File: src/rtl/adder_pkg.sv
// Shared definitions for the AXI4-Lite adder peripheral: register word offsets,
// response codes and the write/read channel state types.
package adder_pkg;

    localparam logic [1:0] ADDR_OP_A   = 2'd0;
    localparam logic [1:0] ADDR_OP_B   = 2'd1;
    localparam logic [1:0] ADDR_SUM    = 2'd2;
    localparam logic [1:0] ADDR_STATUS = 2'd3;

    localparam logic RESP_OKAY   = 1'b0;
    localparam logic RESP_SLVERR = 1'b1;

    typedef enum logic {
        W_IDLE,
        W_RESP
    } w_state_t;

    typedef enum logic {
        R_IDLE,
        R_DATA
    } r_state_t;

    // Only OP_A and OP_B accept writes; SUM and STATUS are read-only.
    function automatic logic is_writable(input logic [1:0] sel);
        return (sel == ADDR_OP_A) || (sel == ADDR_OP_B);
    endfunction

endpackage

File: src/rtl/axil_adder_core.sv
// Operand registers with per-byte write enables, and a registered adder that
// produces SUM plus carry-out one cycle after the operands change.
module axil_adder_core
    import adder_pkg::*;
#(
    parameter int DATA_WIDTH = 32
) (
    input  logic                    clk_i,
    input  logic                    rst_i,
    input  logic                    wr_en_i,
    input  logic [1:0]              wr_sel_i,
    input  logic [DATA_WIDTH-1:0]   wr_data_i,
    input  logic [DATA_WIDTH/8-1:0] wr_strb_i,
    output logic [DATA_WIDTH-1:0]   op_a_o,
    output logic [DATA_WIDTH-1:0]   op_b_o,
    output logic [DATA_WIDTH-1:0]   sum_o,
    output logic                    carry_o
);

    localparam int STRB_WIDTH = DATA_WIDTH / 8;

    logic [DATA_WIDTH-1:0] op_a_q, op_a_d;
    logic [DATA_WIDTH-1:0] op_b_q, op_b_d;
    logic [DATA_WIDTH-1:0] sum_q, sum_d;
    logic                  carry_q, carry_d;

    always_comb begin
        // NOTE: every always_comb output gets a default first so no path leaves it unassigned (no latch).
        op_a_d = op_a_q;
        op_b_d = op_b_q;
        for (int i = 0; i < STRB_WIDTH; i++) begin
            if (wr_en_i && wr_strb_i[i]) begin
                if (wr_sel_i == ADDR_OP_A) op_a_d[i*8 +: 8] = wr_data_i[i*8 +: 8];
                if (wr_sel_i == ADDR_OP_B) op_b_d[i*8 +: 8] = wr_data_i[i*8 +: 8];
            end
        end
        // Sum is formed from the registered operands, so it trails an operand write by one cycle.
        {carry_d, sum_d} = {1'b0, op_a_q} + {1'b0, op_b_q};
    end

    always_ff @(posedge clk_i) begin
        // NOTE: sequential state uses non-blocking assignments so all registers update together at the edge.
        if (rst_i) begin
            op_a_q  <= '0;
            op_b_q  <= '0;
            sum_q   <= '0;
            carry_q <= 1'b0;
        end else begin
            op_a_q  <= op_a_d;
            op_b_q  <= op_b_d;
            sum_q   <= sum_d;
            carry_q <= carry_d;
        end
    end

    assign op_a_o  = op_a_q;
    assign op_b_o  = op_b_q;
    assign sum_o   = sum_q;
    assign carry_o = carry_q;

endmodule

File: src/rtl/axil_adder.sv
// AXI4-Lite slave wrapper around the adder core: independent write and read
// channel FSMs, word-decoded on address bits [3:2].
module axil_adder
    import adder_pkg::*;
#(
    parameter int DATA_WIDTH = 32,
    parameter int ADDR_WIDTH = 8
) (
    input  logic                    s1_axi_aclk,
    input  logic                    s1_axi_areset,
    input  logic [ADDR_WIDTH-1:0]   s1_axi_awaddr,
    input  logic                    s1_axi_awvalid,
    output logic                    s1_axi_awready,
    input  logic [DATA_WIDTH-1:0]   s1_axi_wdata,
    input  logic [DATA_WIDTH/8-1:0] s1_axi_wstrb,
    input  logic                    s1_axi_wvalid,
    output logic                    s1_axi_wready,
    output logic                    s1_axi_bresp,
    output logic                    s1_axi_bvalid,
    input  logic                    s1_axi_bready,
    input  logic [ADDR_WIDTH-1:0]   s1_axi_araddr,
    input  logic                    s1_axi_arvalid,
    output logic                    s1_axi_arready,
    output logic [DATA_WIDTH-1:0]   s1_axi_rdata,
    output logic                    s1_axi_rresp,
    output logic                    s1_axi_rvalid,
    input  logic                    s1_axi_rready
);

    w_state_t              w_state_q, w_state_d;
    r_state_t              r_state_q, r_state_d;
    logic                  bresp_q, bresp_d;
    logic                  rresp_q, rresp_d;
    logic [DATA_WIDTH-1:0] rdata_q, rdata_d;

    logic                  core_wr_en;
    logic [1:0]            w_sel, r_sel;
    logic [DATA_WIDTH-1:0] op_a, op_b, sum;
    logic                  carry;
    logic                  unused_addr_bits;

    assign w_sel = s1_axi_awaddr[3:2];
    assign r_sel = s1_axi_araddr[3:2];
    assign unused_addr_bits = ^{s1_axi_awaddr, s1_axi_araddr};

    axil_adder_core #(
        .DATA_WIDTH (DATA_WIDTH)
    ) u_core (
        .clk_i     (s1_axi_aclk),
        .rst_i     (s1_axi_areset),
        .wr_en_i   (core_wr_en),
        .wr_sel_i  (w_sel),
        .wr_data_i (s1_axi_wdata),
        .wr_strb_i (s1_axi_wstrb),
        .op_a_o    (op_a),
        .op_b_o    (op_b),
        .sum_o     (sum),
        .carry_o   (carry)
    );

    // Write channel: address and data are taken together in a single cycle only.
    always_comb begin
        w_state_d      = w_state_q;
        bresp_d        = bresp_q;
        s1_axi_awready = 1'b0;
        s1_axi_wready  = 1'b0;
        core_wr_en     = 1'b0;
        unique case (w_state_q)
            W_IDLE: begin
                if (s1_axi_awvalid && s1_axi_wvalid) begin
                    s1_axi_awready = 1'b1;
                    s1_axi_wready  = 1'b1;
                    core_wr_en     = is_writable(w_sel);
                    bresp_d        = is_writable(w_sel) ? RESP_OKAY : RESP_SLVERR;
                    w_state_d      = W_RESP;
                end
            end
            W_RESP: begin
                if (s1_axi_bready) w_state_d = W_IDLE;
            end
            default: w_state_d = W_IDLE;
        endcase
    end

    // Read channel: rdata is captured from current register values at the accept edge,
    // so a read coinciding with an operand write sees the pre-write value.
    always_comb begin
        r_state_d      = r_state_q;
        rresp_d        = rresp_q;
        rdata_d        = rdata_q;
        s1_axi_arready = 1'b0;
        unique case (r_state_q)
            R_IDLE: begin
                if (s1_axi_arvalid) begin
                    s1_axi_arready = 1'b1;
                    rresp_d        = RESP_OKAY;
                    r_state_d      = R_DATA;
                    unique case (r_sel)
                        ADDR_OP_A: rdata_d = op_a;
                        ADDR_OP_B: rdata_d = op_b;
                        ADDR_SUM:  rdata_d = sum;
                        default:   rdata_d = DATA_WIDTH'(carry);
                    endcase
                end
            end
            R_DATA: begin
                if (s1_axi_rready) r_state_d = R_IDLE;
            end
            default: r_state_d = R_IDLE;
        endcase
    end

    always_ff @(posedge s1_axi_aclk) begin
        if (s1_axi_areset) begin
            w_state_q <= W_IDLE;
            r_state_q <= R_IDLE;
            bresp_q   <= RESP_OKAY;
            rresp_q   <= RESP_OKAY;
            rdata_q   <= '0;
        end else begin
            w_state_q <= w_state_d;
            r_state_q <= r_state_d;
            bresp_q   <= bresp_d;
            rresp_q   <= rresp_d;
            rdata_q   <= rdata_d;
        end
    end

    assign s1_axi_bvalid = (w_state_q == W_RESP);
    assign s1_axi_bresp  = bresp_q;
    assign s1_axi_rvalid = (r_state_q == R_DATA);
    assign s1_axi_rresp  = rresp_q;
    assign s1_axi_rdata  = rdata_q;

endmodule

File: config.mk
export PLATFORM = asap7
export DESIGN_NAME = axil_adder
export DESIGN_NICKNAME = d
export VERILOG_FILES = /design/src/rtl/adder_pkg.sv /design/src/rtl/axil_adder_core.sv /design/src/rtl/axil_adder.sv
export SDC_FILE = /design/constraint.sdc
export NUM_CORES = 1
export LEC_CHECK = 0
export ABC_AREA = 1
export BUFFER_PORTS_ARGS = -buffer_cell BUFx2_ASAP7_75t_R
export CORE_ASPECT_RATIO = 0.6
export CORE_UTILIZATION = 25
export CORNER = TC
export CTS_BUF_LIST = BUFx8_ASAP7_75t_R
export DETAILED_ROUTE_END_ITERATION = 8
export PLACE_DENSITY_LB_ADDON = 0.25
export SLEW_MARGIN = 5
export SYNTH_ARGS = -nofsm -noshare
export SYNTH_HDL_FRONTEND = slang
export SYNTH_SLANG_ARGS = --single-unit
File: constraint.sdc
# times in ps, capacitances in fF
create_clock -name s1_axi_aclk -period 340 [get_ports s1_axi_aclk]
set_input_delay 0 -clock s1_axi_aclk [delete_from_list [all_inputs] [get_ports s1_axi_aclk]]
set_output_delay 0 -clock s1_axi_aclk [all_outputs]
set_load 1 [all_outputs]
==> results of run 1 <==
-- registers in the layout, summed over array words and instances, names as in the netlist --
signal / count
s1_axi_rdata: 32
u_core.op_a_o: 32
u_core.op_b_o: 32
u_core.sum_o: 32
s1_axi_bresp: 1
s1_axi_bvalid: 1
s1_axi_rvalid: 1
u_core.carry_o: 1
-- timing repair --
item	in CTS	in global routing
resized for setup	0	0
setup buffers	0	0
endpoints found under the hold margin	71	0
hold buffers	134	0
-- synthesized netlist by cell type (all sizes together) --
master / n
FA: 1
AND2: 17
OAI21: 75
OR3: 5
XOR2: 20
XNOR2: 27
AO22: 3
OAI22: 10
OA21: 70
AOI221: 20
AOI22: 1
TIELO: 1
AND3: 13
BUF: 71
NOR2: 104
AO21: 14
OA22: 19
AOI211: 1
OR2: 1
MAJ: 4
INV: 135
DFFHQN: 132
OA211: 66
NAND2: 159
AOI21: 84
NAND3: 13
-- cell type report --
cell class	instances	area, sq um
clock buffer	17	2.97
clock inverter	15	1.12
fill	2509	375
inverter	135	6.05
multi-input combinational	727	82.6
sequential	132	38.5
tap	166	4.84
tie	1	0.0437
timing repair buffer	264	20.0
-- where the power goes --
| part | total, mW | switching [mW] | internal [mW] | leakage, nW |
|---|---|---|---|---|
| sequential | 0.498 | 0.0147 | 0.483 | 29.2 |
| combinational | 0.157 | 0.0782 | 0.0790 | 109 |
| clock | 0.385 | 0.199 | 0.186 | 5.26 |
| total | 1.04 | 0.292 | 0.748 | 144 |
-- how the worst min path moves through the flow --
stage                     cells after the start        startpoint           endpoint  slack (ps)
after floorplan                               2     s1_axi_bready      s1_axi_bvalid          16
after global placement                        3     s1_axi_bready      s1_axi_bvalid          34
after detailed placement                      3     s1_axi_bready      s1_axi_bvalid          34
after CTS                                     4  s1_axi_wdata[24]  u_core.op_a_o[24]         0.3
after global routing                          4  s1_axi_wdata[27]  u_core.op_a_o[27]         0.5
final                                         4  s1_axi_wdata[24]  u_core.op_a_o[24]           4
-- kinds of logic (layout without fill, tap and decap cells) --
group / after synthesis / in the layout / synth area share
xor+xnor: 47 / 47 / 0.0567
fa+ha+maj: 5 / 5 / 0.00545
other cells: 1 / 1 / 0.000327
flops: 132 / 132 / 0.288
compound gates: 363 / 363 / 0.326
buf+inv: 206 / 431 / 0.0943
simple gates: 312 / 312 / 0.229
-- per-stage QoR --
step	power [mW]	utilization	worst slack, ps	hold WS, ps
after floorplan	0.612	-	18.6	16.4
after global placement	0.650	0.268	18.5	33.5
after detailed placement	0.649	0.268	17.7	33.9
after CTS	1.05	0.294	17.3	0.305
final	1.04	0.294	18.6	3.81
after global routing	1.07	0.294	2.64	0.504
-- worst reg2reg max path: stages, from the launching register on --
cell and delay (ps):
DFFHQNx1 56, INVx1 21, FAx1 40, INVx1 25, NAND2x1 23, AOI21x1 32
AOI21x1 31, OAI21x1 24, AOI21x1 25, OAI21x1 18, NOR2x2 13
-- routing by layer --
metal  vias up  global-route usage  part of all wire
M1        3955                   -                 -
M2        5746               0.209              0.54
M3         462               0.103              0.37
M4          58              0.0235             0.078
M5           0              0.0108             0.014
M6           0                   0                 0
M7           -                   0                 0
==> impl_table.tex, run 1 <==
\begin{tabular}{lr}
\hline
Metric & Value \\
\hline
\multicolumn{2}{l}{\textbf{Clock network}} \\
Reg clk slew, reported paths & 17 ps \\
Clock insertion delay at the later pin of the skew report & 66 ps \\
TritonCTS clock tree & built \\
Root buffer cell & BUFx8 \\
H-Tree Level Count & 4 \\
Clock buffer depth & 2 \\
Number of buffers created by CTS & 17 \\
Count of clock tree sinks & 132 \\
\multicolumn{2}{l}{\textbf{Worst setup path}} \\
Startpoint Class & flip-flop \\
Worst path depth & 10 \\
Critical Path Source & u\_core.op\_b\_o[1] \\
Classification of the worst setup path & flip-flop to flip-flop \\
Register-to-register path setup slack & 19 ps \\
Most frequent CP cell & AOI21x1 \\
Cell chain of the critical path & INVx1 > FAx1 > INVx1 > NAND2x1 > AOI21x1 > AOI21x1 > OAI21x1 > AOI21x1 > OAI21x1 > NOR2x2 \\
Arrival time reported for the critical path endpoint & 373 ps \\
Buffers \& Inverters on Critical Path & 2 \\
Worst Path Max Fanout & 5 \\
Startpoint of the lowest-slack register-to-register path & u\_core.op\_b\_o[1] \\
Biggest cell delay along the critical path & 56 ps \\
Gate family responsible for the most delay along the worst path & compound AO/OA/AOI/OAI gates \\
Capture point of the worst path & u\_core.sum\_o[22] \\
Crit path capture type & flip-flop \\
Worst R2R Path Depth & 10 \\
Reg2reg end & u\_core.sum\_o[22] \\
Worst path required time & 392 ps \\
Slowest-stage cell, CP & DFFHQNx1 \\
\multicolumn{2}{l}{\textbf{Final layout}} \\
Fraction of final layout cells sized beyond drive strength 1 & 0.436 \\
Commonest non-fill, non-tap cells in the layout & BUFx2 (218), NAND2x1 (143), DFFHQNx1 (132) \\
Cell area after layout & 156 sq um \\
Total number of nets in the final design & 1,338 \\
Area grow syn2layout & 16.8\% \\
Number of antenna diodes & 0 \\
Non-filler instance count after layout & 1,457 \\
Most common cell after layout, fill and taps aside & BUFx2 \\
\multicolumn{2}{l}{\textbf{Global routing}} \\
Overall fraction of global-route tracks in use & 0.0702 \\
Maximum number of pins on one net before global-route repair & 39 \\
Aggregate global routing overflow & 0 \\
Via count of the first global-routing pass & 9,038 \\
Global-route wire length before repair & 5.34 mm \\
\multicolumn{2}{l}{\textbf{Detailed routing}} \\
M3 WL & 1.34 mm \\
Residual DRC count & 0 \\
Wirelength, routed & 3.64 mm \\
M4 wirelength from detailed routing & 284 microns \\
Number of vias after detailed routing & 10.2k \\
Initial drt markers & 178 \\
Number of optimization iterations in the first detailed-route pass & 2 \\
Antenna-violating nets left & 0 \\
Wirelength per Cell & 2.50 microns \\
Detail-routed via count per cell & 7.02 \\
DRT M2 WL & 1.97 mm \\
\multicolumn{2}{l}{\textbf{Timing}} \\
Final setup violation count & 0 \\
Worst Max-Slew Pin Slew & 173 ps \\
Crit path time final & 321 ps \\
Setup skew after layout & 4.87 ps \\
Max-Slew Margin vs Limit & 0.459 \\
Final worst path period share & 0.945 \\
Setup TNS & 0 ps \\
RSZ-0062 raised after global routing & no \\
Number of max-slew violations in the final report & 0 \\
Maximum clock frequency & 3110 MHz \\
Hold violation total from the final report & 0 \\
\multicolumn{2}{l}{\textbf{Die}} \\
Starting utilization of the core area & 0.252 \\
Chip width & 31.9 microns \\
Ports & 98 \\
Core Rows & 66 \\
Die Y & 19.9 microns \\
Die footprint & 635 sq um \\
Core Region & 531 sq um \\
\multicolumn{2}{l}{\textbf{Pwr}} \\
Maximum vdd ir drop & 2.64 mV \\
Standby leakage power & 144 nW \\
Power per cell area & 6660 mW/mm\^{}2 \\
\multicolumn{2}{l}{\textbf{Logic synthesis}} \\
Portion of synthesized cell area occupied by the leading cell type & 0.288 \\
Sequential area share after synthesis & 0.288 \\
Biggest area contributors in the synthesized netlist & DFFHQNx1 (29\%), NAND2x1 (9.4\%), AOI21x1 (7.3\%) \\
Mapped Avg Cell Area & 0.125 sq um \\
Net count after synthesis & 1,126 \\
Netlist area before placement & 134 sq um \\
Count of mapped cells out of synthesis & 1,066 \\
Yosys warning count & 1 \\
Largest area contributor in the synthesized netlist & DFFHQNx1 \\
Post-synthesis cell type count & 37 \\
Synthesis-stage register bit count & 132 \\
\multicolumn{2}{l}{\textbf{Worst hold path}} \\
Path category of the worst min-delay check & input pin to flip-flop \\
\multicolumn{2}{l}{\textbf{Place}} \\
Cell Count Post-Placement & 1,291 \\
Number of buffers inserted by port buffering & 84 \\
Global placer's final weighted congestion & 0.575 \\
Post-DP HPWL & 2.84 mm \\
Post-placement cell area & 142 sq um \\
\multicolumn{2}{l}{\textbf{Flow run}} \\
Max-cap viol count & 0 \\
\multicolumn{2}{l}{\textbf{Outcome}} \\
Outcome & finished clean \\
\hline
\end{tabular}
Note: power is estimated with default switching activity, not from simulation.
==> run 2, diff against run 1 <==
CORE_UTILIZATION = 46   (was 25)
==> impl_table.tex, run 2 (synthesized netlist as in run 1, its figures left out) <==
\begin{tabular}{lr}
\hline
Metric & Value \\
\hline
\multicolumn{2}{l}{\textbf{Detailed routing}} \\
Initial drt markers & 214 (+20\%) \\
Number of vias after detailed routing & 10.0k (-2.1\%) \\
Antenna-violating nets left & 0 (unchanged) \\
Detail-routed via count per cell & 7.35 (+4.8\%) \\
Residual DRC count & 0 (unchanged) \\
Wirelength, routed & 3.14 mm (-14\%) \\
Number of optimization iterations in the first detailed-route pass & 4 (+2) \\
Wirelength per Cell & 2.31 microns (-7.8\%) \\
\multicolumn{2}{l}{\textbf{Clock network}} \\
Number of buffers created by CTS & 17 (unchanged) \\
Number of hold-repair buffers added at the cts stage & 122 (-9.0\%) \\
H-Tree Level Count & 4 (unchanged) \\
TritonCTS clock tree & built \\
Clock buffer depth & 2 (unchanged) \\
Root buffer cell & BUFx8 \\
Count of clock tree sinks & 132 (unchanged) \\
Reg clk slew, reported paths & 16 ps (about the same) \\
Setup repair bufs after CTS & 0 (unchanged) \\
Clock insertion delay at the later pin of the skew report & 66 ps (about the same) \\
Number of resized instances in the post-cts repair step & 0 (unchanged) \\
\multicolumn{2}{l}{\textbf{Worst setup path}} \\
Gate family responsible for the most delay along the worst path & compound AO/OA/AOI/OAI gates \\
Worst path depth & 10 (unchanged) \\
Arrival time reported for the critical path endpoint & 376 ps (+3 ps) \\
Most frequent CP cell & AOI21x1 \\
Worst R2R Path Depth & 10 (unchanged) \\
Classification of the worst setup path & flip-flop to flip-flop \\
Slowest-stage cell, CP & DFFHQNx1 \\
Cell chain of the critical path & NOR2x1 > FAx1 > INVx1 > NAND2x1 > AOI21x1 > AOI21x1 > OAI21x1 > AOI21x1 > OAI21x1 > NOR2x2 \\
Worst path required time & 392 ps (about the same) \\
Startpoint Class & flip-flop \\
Crit path capture type & flip-flop \\
Biggest cell delay along the critical path & 57 ps (about the same) \\
Worst Path Max Fanout & 5 (unchanged) \\
Buffers \& Inverters on Critical Path & 1 (-1) \\
Register-to-register path setup slack & 16 ps (-2 ps) \\
\multicolumn{2}{l}{\textbf{Place}} \\
Post-DP HPWL & 2.40 mm (-15\%) \\
Global placer's final weighted congestion & 0.628 (+9.1\%) \\
Number of buffers inserted by port buffering & 84 (unchanged) \\
\multicolumn{2}{l}{\textbf{Final layout}} \\
Most common cell after layout, fill and taps aside & BUFx2 \\
Commonest non-fill, non-tap cells in the layout & BUFx2 (213), NAND2x1 (143), DFFHQNx1 (132) \\
Final core occ & 0.534 (+0.240) \\
Fraction of final layout cells sized beyond drive strength 1 & 0.426 (-0.0100) \\
Total number of nets in the final design & 1,312 (-1.9\%) \\
Multi-input gate area in the final layout & 82.6 sq um (unchanged) \\
Area grow syn2layout & 13.8\% \\
Number of antenna diodes & 0 (unchanged) \\
Area of all sequential standard cells & 38.5 sq um (unchanged) \\
Filler cells & 1,574 (-37\%) \\
\multicolumn{2}{l}{\textbf{Die}} \\
Die Y & 15.2 microns (-24\%) \\
Starting utilization of the core area & 0.470 (+0.218) \\
Chip width & 24.0 microns (-25\%) \\
Core Rows & 48 (-27\%) \\
Core Region & 285 sq um (-46\%) \\
Die footprint & 365 sq um (-42\%) \\
Ports & 98 (unchanged) \\
\multicolumn{2}{l}{\textbf{Global routing}} \\
Overall fraction of global-route tracks in use & 0.106 (+0.0357) \\
Global-route wire length before repair & 4.77 mm (-11\%) \\
Maximum number of pins on one net before global-route repair & 40 (+2.6\%) \\
Via count of the first global-routing pass & 8,773 (-2.9\%) \\
Aggregate global routing overflow & 0 (unchanged) \\
\multicolumn{2}{l}{\textbf{Timing}} \\
Crit path time final & 324 ps (+2.46 ps) \\
Final setup violation count & 0 (unchanged) \\
Maximum clock frequency & 3090 MHz (-0.76\%) \\
Number of max-slew violations in the final report & 0 (unchanged) \\
Setup skew after layout & 4.96 ps (+0.0970 ps) \\
Hold violation total from the final report & 0 (unchanged) \\
RSZ-0062 raised after global routing & no \\
Final worst path period share & 0.953 (+0.00723) \\
Worst Max-Slew Pin Slew & 190 ps (+17.3 ps) \\
Setup TNS & 0 ps (unchanged) \\
Max-Slew Margin vs Limit & 0.405 (-0.0540) \\
\multicolumn{2}{l}{\textbf{Outcome}} \\
Outcome & finished clean \\
\multicolumn{2}{l}{\textbf{Flow run}} \\
Max-cap viol count & 0 (unchanged) \\
\multicolumn{2}{l}{\textbf{Pwr}} \\
Maximum vdd ir drop & 5.17 mV (+95\%) \\
Standby leakage power & 139 nW (-2.9\%) \\
Power per cell area & 6950 mW/mm\^{}2 (+4.4\%) \\
\multicolumn{2}{l}{\textbf{Worst hold path}} \\
Path category of the worst min-delay check & input pin to flip-flop \\
Worst Hold Depth & 4 (unchanged) \\
\hline
\end{tabular}
==> run 2: changes by cell type in the layout (fill, tap and decap cells not counted), sizes merged <==
cell,change
INV,-3
BUF,-23
==> run 2: cell type report <==
type                    instances  share of cell area
inverters                     135              0.0397
clock buffers                  20              0.0230
tie cells                       1            0.000287
multi-input cells             727               0.543
well taps                      96              0.0184
flip-flops and latches        132               0.253
clock inverters                12             0.00632
repair buffers                238               0.117
==> run 2: stage by stage <==
step | worst slack, ps | instance area, sq um | power (mW) | cells | hold slack [ps]
2_1_floorplan | 18.6 | 134 | 0.612 | 1066 | 16.4
3_3_place_gp | 21.2 | 138 | 0.644 | 1200 | 33.3
3_5_place_dp | 13.5 | 138 | 0.644 | 1200 | 33.6
4_1_cts | 14.3 | 152 | 1.06 | 1354 | 0.0601
5_1_grt | 0.0923 | 152 | 1.08 | 1361 | 0.217
6_report | 16.1 | 152 | 1.06 | 1361 | 2.94
==> run 2: worst reg2reg max path: cells and delay by family (launching register included) <==
kind / cells / stage delay, ps
compound gates: 5 / 124
fa+ha+maj: 1 / 42
buf+inv: 1 / 26
flops: 1 / 57
simple gates: 3 / 62
==> run 2: power breakdown <==
part | leakage [nW] | total (mW) | switching (mW) | internal [mW]
sequential | 29.2 | 0.499 | 0.0153 | 0.483
clock | 5.85 | 0.407 | 0.194 | 0.213
combinational | 104 | 0.153 | 0.0755 | 0.0770
==> run 2: path summary, 6_finish.rpt <==
kind	to	startpoint
max	u_core.sum_o[22]	u_core.op_a_o[0]
min	u_core.op_b_o[2]	s1_axi_wdata[2]
max reg2reg	u_core.sum_o[22]	u_core.op_a_o[0]
min reg2reg	s1_axi_rdata[7]	s1_axi_rdata[7]
==> run 2: metal layers <==
layer,wire (microns),GRT usage
M2,1580,0.306
M3,1200,0.162
M4,311,0.0343
M5,46,0.0169
M6,0,0
M7,0,0
==> run 3, diff against run 2 <==
CORE_ASPECT_RATIO = 1.25   (was 0.6)
==> impl_table.tex, run 3 (synthesized netlist as in run 1, its figures left out) <==
\begin{tabular}{lr}
\hline
Metric & Value \\
\hline
\multicolumn{2}{l}{\textbf{Detailed routing}} \\
Initial drt markers & 199 (-7.0\%) \\
Number of vias after detailed routing & 9,596 (-4.1\%) \\
Uppermost signal routing layer after detailed routing & M5 \\
M4 wirelength from detailed routing & 168 microns (-46\%) \\
Wirelength per Cell & 2.12 microns (-8.2\%) \\
Detail-routed via count per cell & 6.96 (-5.3\%) \\
DRT M2 WL & 1.19 mm (-25\%) \\
Number of optimization iterations in the first detailed-route pass & 3 (-1) \\
Antenna-violating nets left & 0 (unchanged) \\
M3 WL & 1.50 mm (+26\%) \\
Residual DRC count & 0 (unchanged) \\
Wirelength, routed & 2.92 mm (-7.1\%) \\
\multicolumn{2}{l}{\textbf{Die}} \\
Ports & 98 (unchanged) \\
Die Y & 21.1 microns (+39\%) \\
Chip width & 17.3 microns (-28\%) \\
Die footprint & 363 sq um (-0.50\%) \\
Core Rows & 70 (+46\%) \\
Core Region & 287 sq um (+0.69\%) \\
Starting utilization of the core area & 0.466 (-0.00320) \\
\multicolumn{2}{l}{\textbf{Worst setup path}} \\
Startpoint Class & flip-flop \\
Worst Path Max Fanout & 5 (unchanged) \\
Crit path capture type & flip-flop \\
Classification of the worst setup path & flip-flop to flip-flop \\
Arrival time reported for the critical path endpoint & 374 ps (-2 ps) \\
Worst path required time & 390 ps (-2 ps) \\
\multicolumn{2}{l}{\textbf{Pwr}} \\
Standby leakage power & 137 nW (-1.8\%) \\
Maximum vdd ir drop & 2.68 mV (-48\%) \\
Power per cell area & 6840 mW/mm\^{}2 (-1.7\%) \\
Design Power & 1.04 mW (-2.1\%) \\
\multicolumn{2}{l}{\textbf{Timing}} \\
Crit path time final & 323 ps (-0.453 ps) \\
Final setup violation count & 0 (unchanged) \\
Worst path setup slack after routing & 16.6 ps (+0.453 ps) \\
Worst Max-Slew Pin Slew & 170 ps (-20.4 ps) \\
Number of max-slew violations in the final report & 0 (unchanged) \\
Max-Slew Margin vs Limit & 0.469 (+0.0638) \\
Hold violation total from the final report & 0 (unchanged) \\
Setup skew after layout & 4.55 ps (-0.416 ps) \\
Final worst path period share & 0.951 (-0.00133) \\
Setup TNS & 0 ps (unchanged) \\
Maximum clock frequency & 3090 MHz (+0.14\%) \\
RSZ-0062 raised after global routing & no \\
\multicolumn{2}{l}{\textbf{Global routing}} \\
Via count of the first global-routing pass & 8,922 (+1.7\%) \\
Maximum number of pins on one net before global-route repair & 42 (+5.0\%) \\
Aggregate global routing overflow & 0 (unchanged) \\
Global-route wire length before repair & 4.56 mm (-4.4\%) \\
Overall fraction of global-route tracks in use & 0.0992 (-0.00668) \\
\multicolumn{2}{l}{\textbf{Final layout}} \\
Non-filler instance count after layout & 1,378 (+1.2\%) \\
Commonest non-fill, non-tap cells in the layout & BUFx2 (187), NAND2x1 (143), DFFHQNx1 (132) \\
Fraction of final layout cells sized beyond drive strength 1 & 0.413 (-0.0133) \\
Cell area after layout & 152 sq um (-0.43\%) \\
Total number of nets in the final design & 1,285 (-2.1\%) \\
Number of antenna diodes & 0 (unchanged) \\
Most common cell after layout, fill and taps aside & BUFx2 \\
Area grow syn2layout & 13.3\% \\
\multicolumn{2}{l}{\textbf{Outcome}} \\
Outcome & finished clean \\
\multicolumn{2}{l}{\textbf{Clock network}} \\
Clock insertion delay at the later pin of the skew report & 64 ps (about the same) \\
Count of clock tree sinks & 132 (unchanged) \\
TritonCTS clock tree & built \\
Clock buffer depth & 2 (unchanged) \\
Reg clk slew, reported paths & 17 ps (about the same) \\
Number of buffers created by CTS & 17 (unchanged) \\
H-Tree Level Count & 4 (unchanged) \\
Setup repair bufs after CTS & 0 (unchanged) \\
Root buffer cell & BUFx8 \\
\multicolumn{2}{l}{\textbf{Place}} \\
Pre-CTS WS & 16.1 ps (+2.58 ps) \\
Post-placement cell area & 140 sq um (+1.1\%) \\
Post-DP HPWL & 2.24 mm (-7.0\%) \\
Number of buffers inserted by port buffering & 84 (unchanged) \\
Global placer's final weighted congestion & 0.611 (-2.6\%) \\
Cell Count Post-Placement & 1,243 (+3.6\%) \\
\multicolumn{2}{l}{\textbf{Flow run}} \\
Max-cap viol count & 0 (unchanged) \\
\multicolumn{2}{l}{\textbf{Worst hold path}} \\
Path category of the worst min-delay check & input pin to flip-flop \\
\hline
\end{tabular}
==> run 3: cell types whose count changed in the layout (fill, tap and decap cells not counted), sizes merged <==
| cell | before | now |
|---|---|---|
| INV | 147 | 149 |
| BUF | 258 | 229 |
==> run 3: critical path, cell delays in order (launching register included) <==
cell and delay (ps):
DFFHQNx1 57, NOR2x1 26, FAx1 37, INVx1 25
NAND2x1 23, AOI21x1 31, AOI21x1 30, OAI21x1 23
AOI21x1 25, OAI21x1 18, NOR2x2 12
==> run 3: repair_timing <==
item / in CTS / in global routing
hold endpoints to repair: 68 / 0
hold buffers: 103 / 0
resized for setup: 0 / 0
==> run 3: path summary, 6_finish.rpt <==
check,from,end,slack [ps],cells after the start
min,s1_axi_wdata[15],u_core.op_a_o[15],3,4
max reg2reg,u_core.op_a_o[0],u_core.sum_o[22],17,10
min reg2reg,s1_axi_rdata[11],s1_axi_rdata[11],61,1
max,u_core.op_a_o[0],u_core.sum_o[22],17,10
==> run 3: per-layer routing <==
layer | global-route usage | vias to the layer above
M6 | 0 | 0
M1 | - | 3848
M7 | 0 | -
M4 | 0.0192 | 57
M3 | 0.212 | 407
M5 | 0.0220 | 0
M2 | 0.226 | 5284
==> run 3: area by class of cell <==
class                           instances  area, sq um
Inverter                              135         6.05
Clock buffer                           18         3.15
Sequential cell                       132         38.5
Tap cell                              140         4.08
Multi-Input combinational cell        727         82.6
Tie cell                                1       0.0437
Clock inverter                         14         1.06
Fill cell                            1616          135
Timing Repair Buffer                  211         16.1
==> run 3: report_power, final <==
part	leakage, nW	internal, mW	switching, mW	total, mW
sequential	29.2	0.483	0.0149	0.498
combinational	102	0.0755	0.0735	0.149
clock	5.45	0.195	0.194	0.389
total	137	0.753	0.282	1.04
==> run 3: metrics by stage <==
step / hold WS [ps] / utilization
after floorplan: 16.4 / -
after global placement: 33.1 / 0.488
after detailed placement: 33.3 / 0.488
after CTS: 0.0208 / 0.529
after global routing: 0.258 / 0.529
final: 2.72 / 0.529
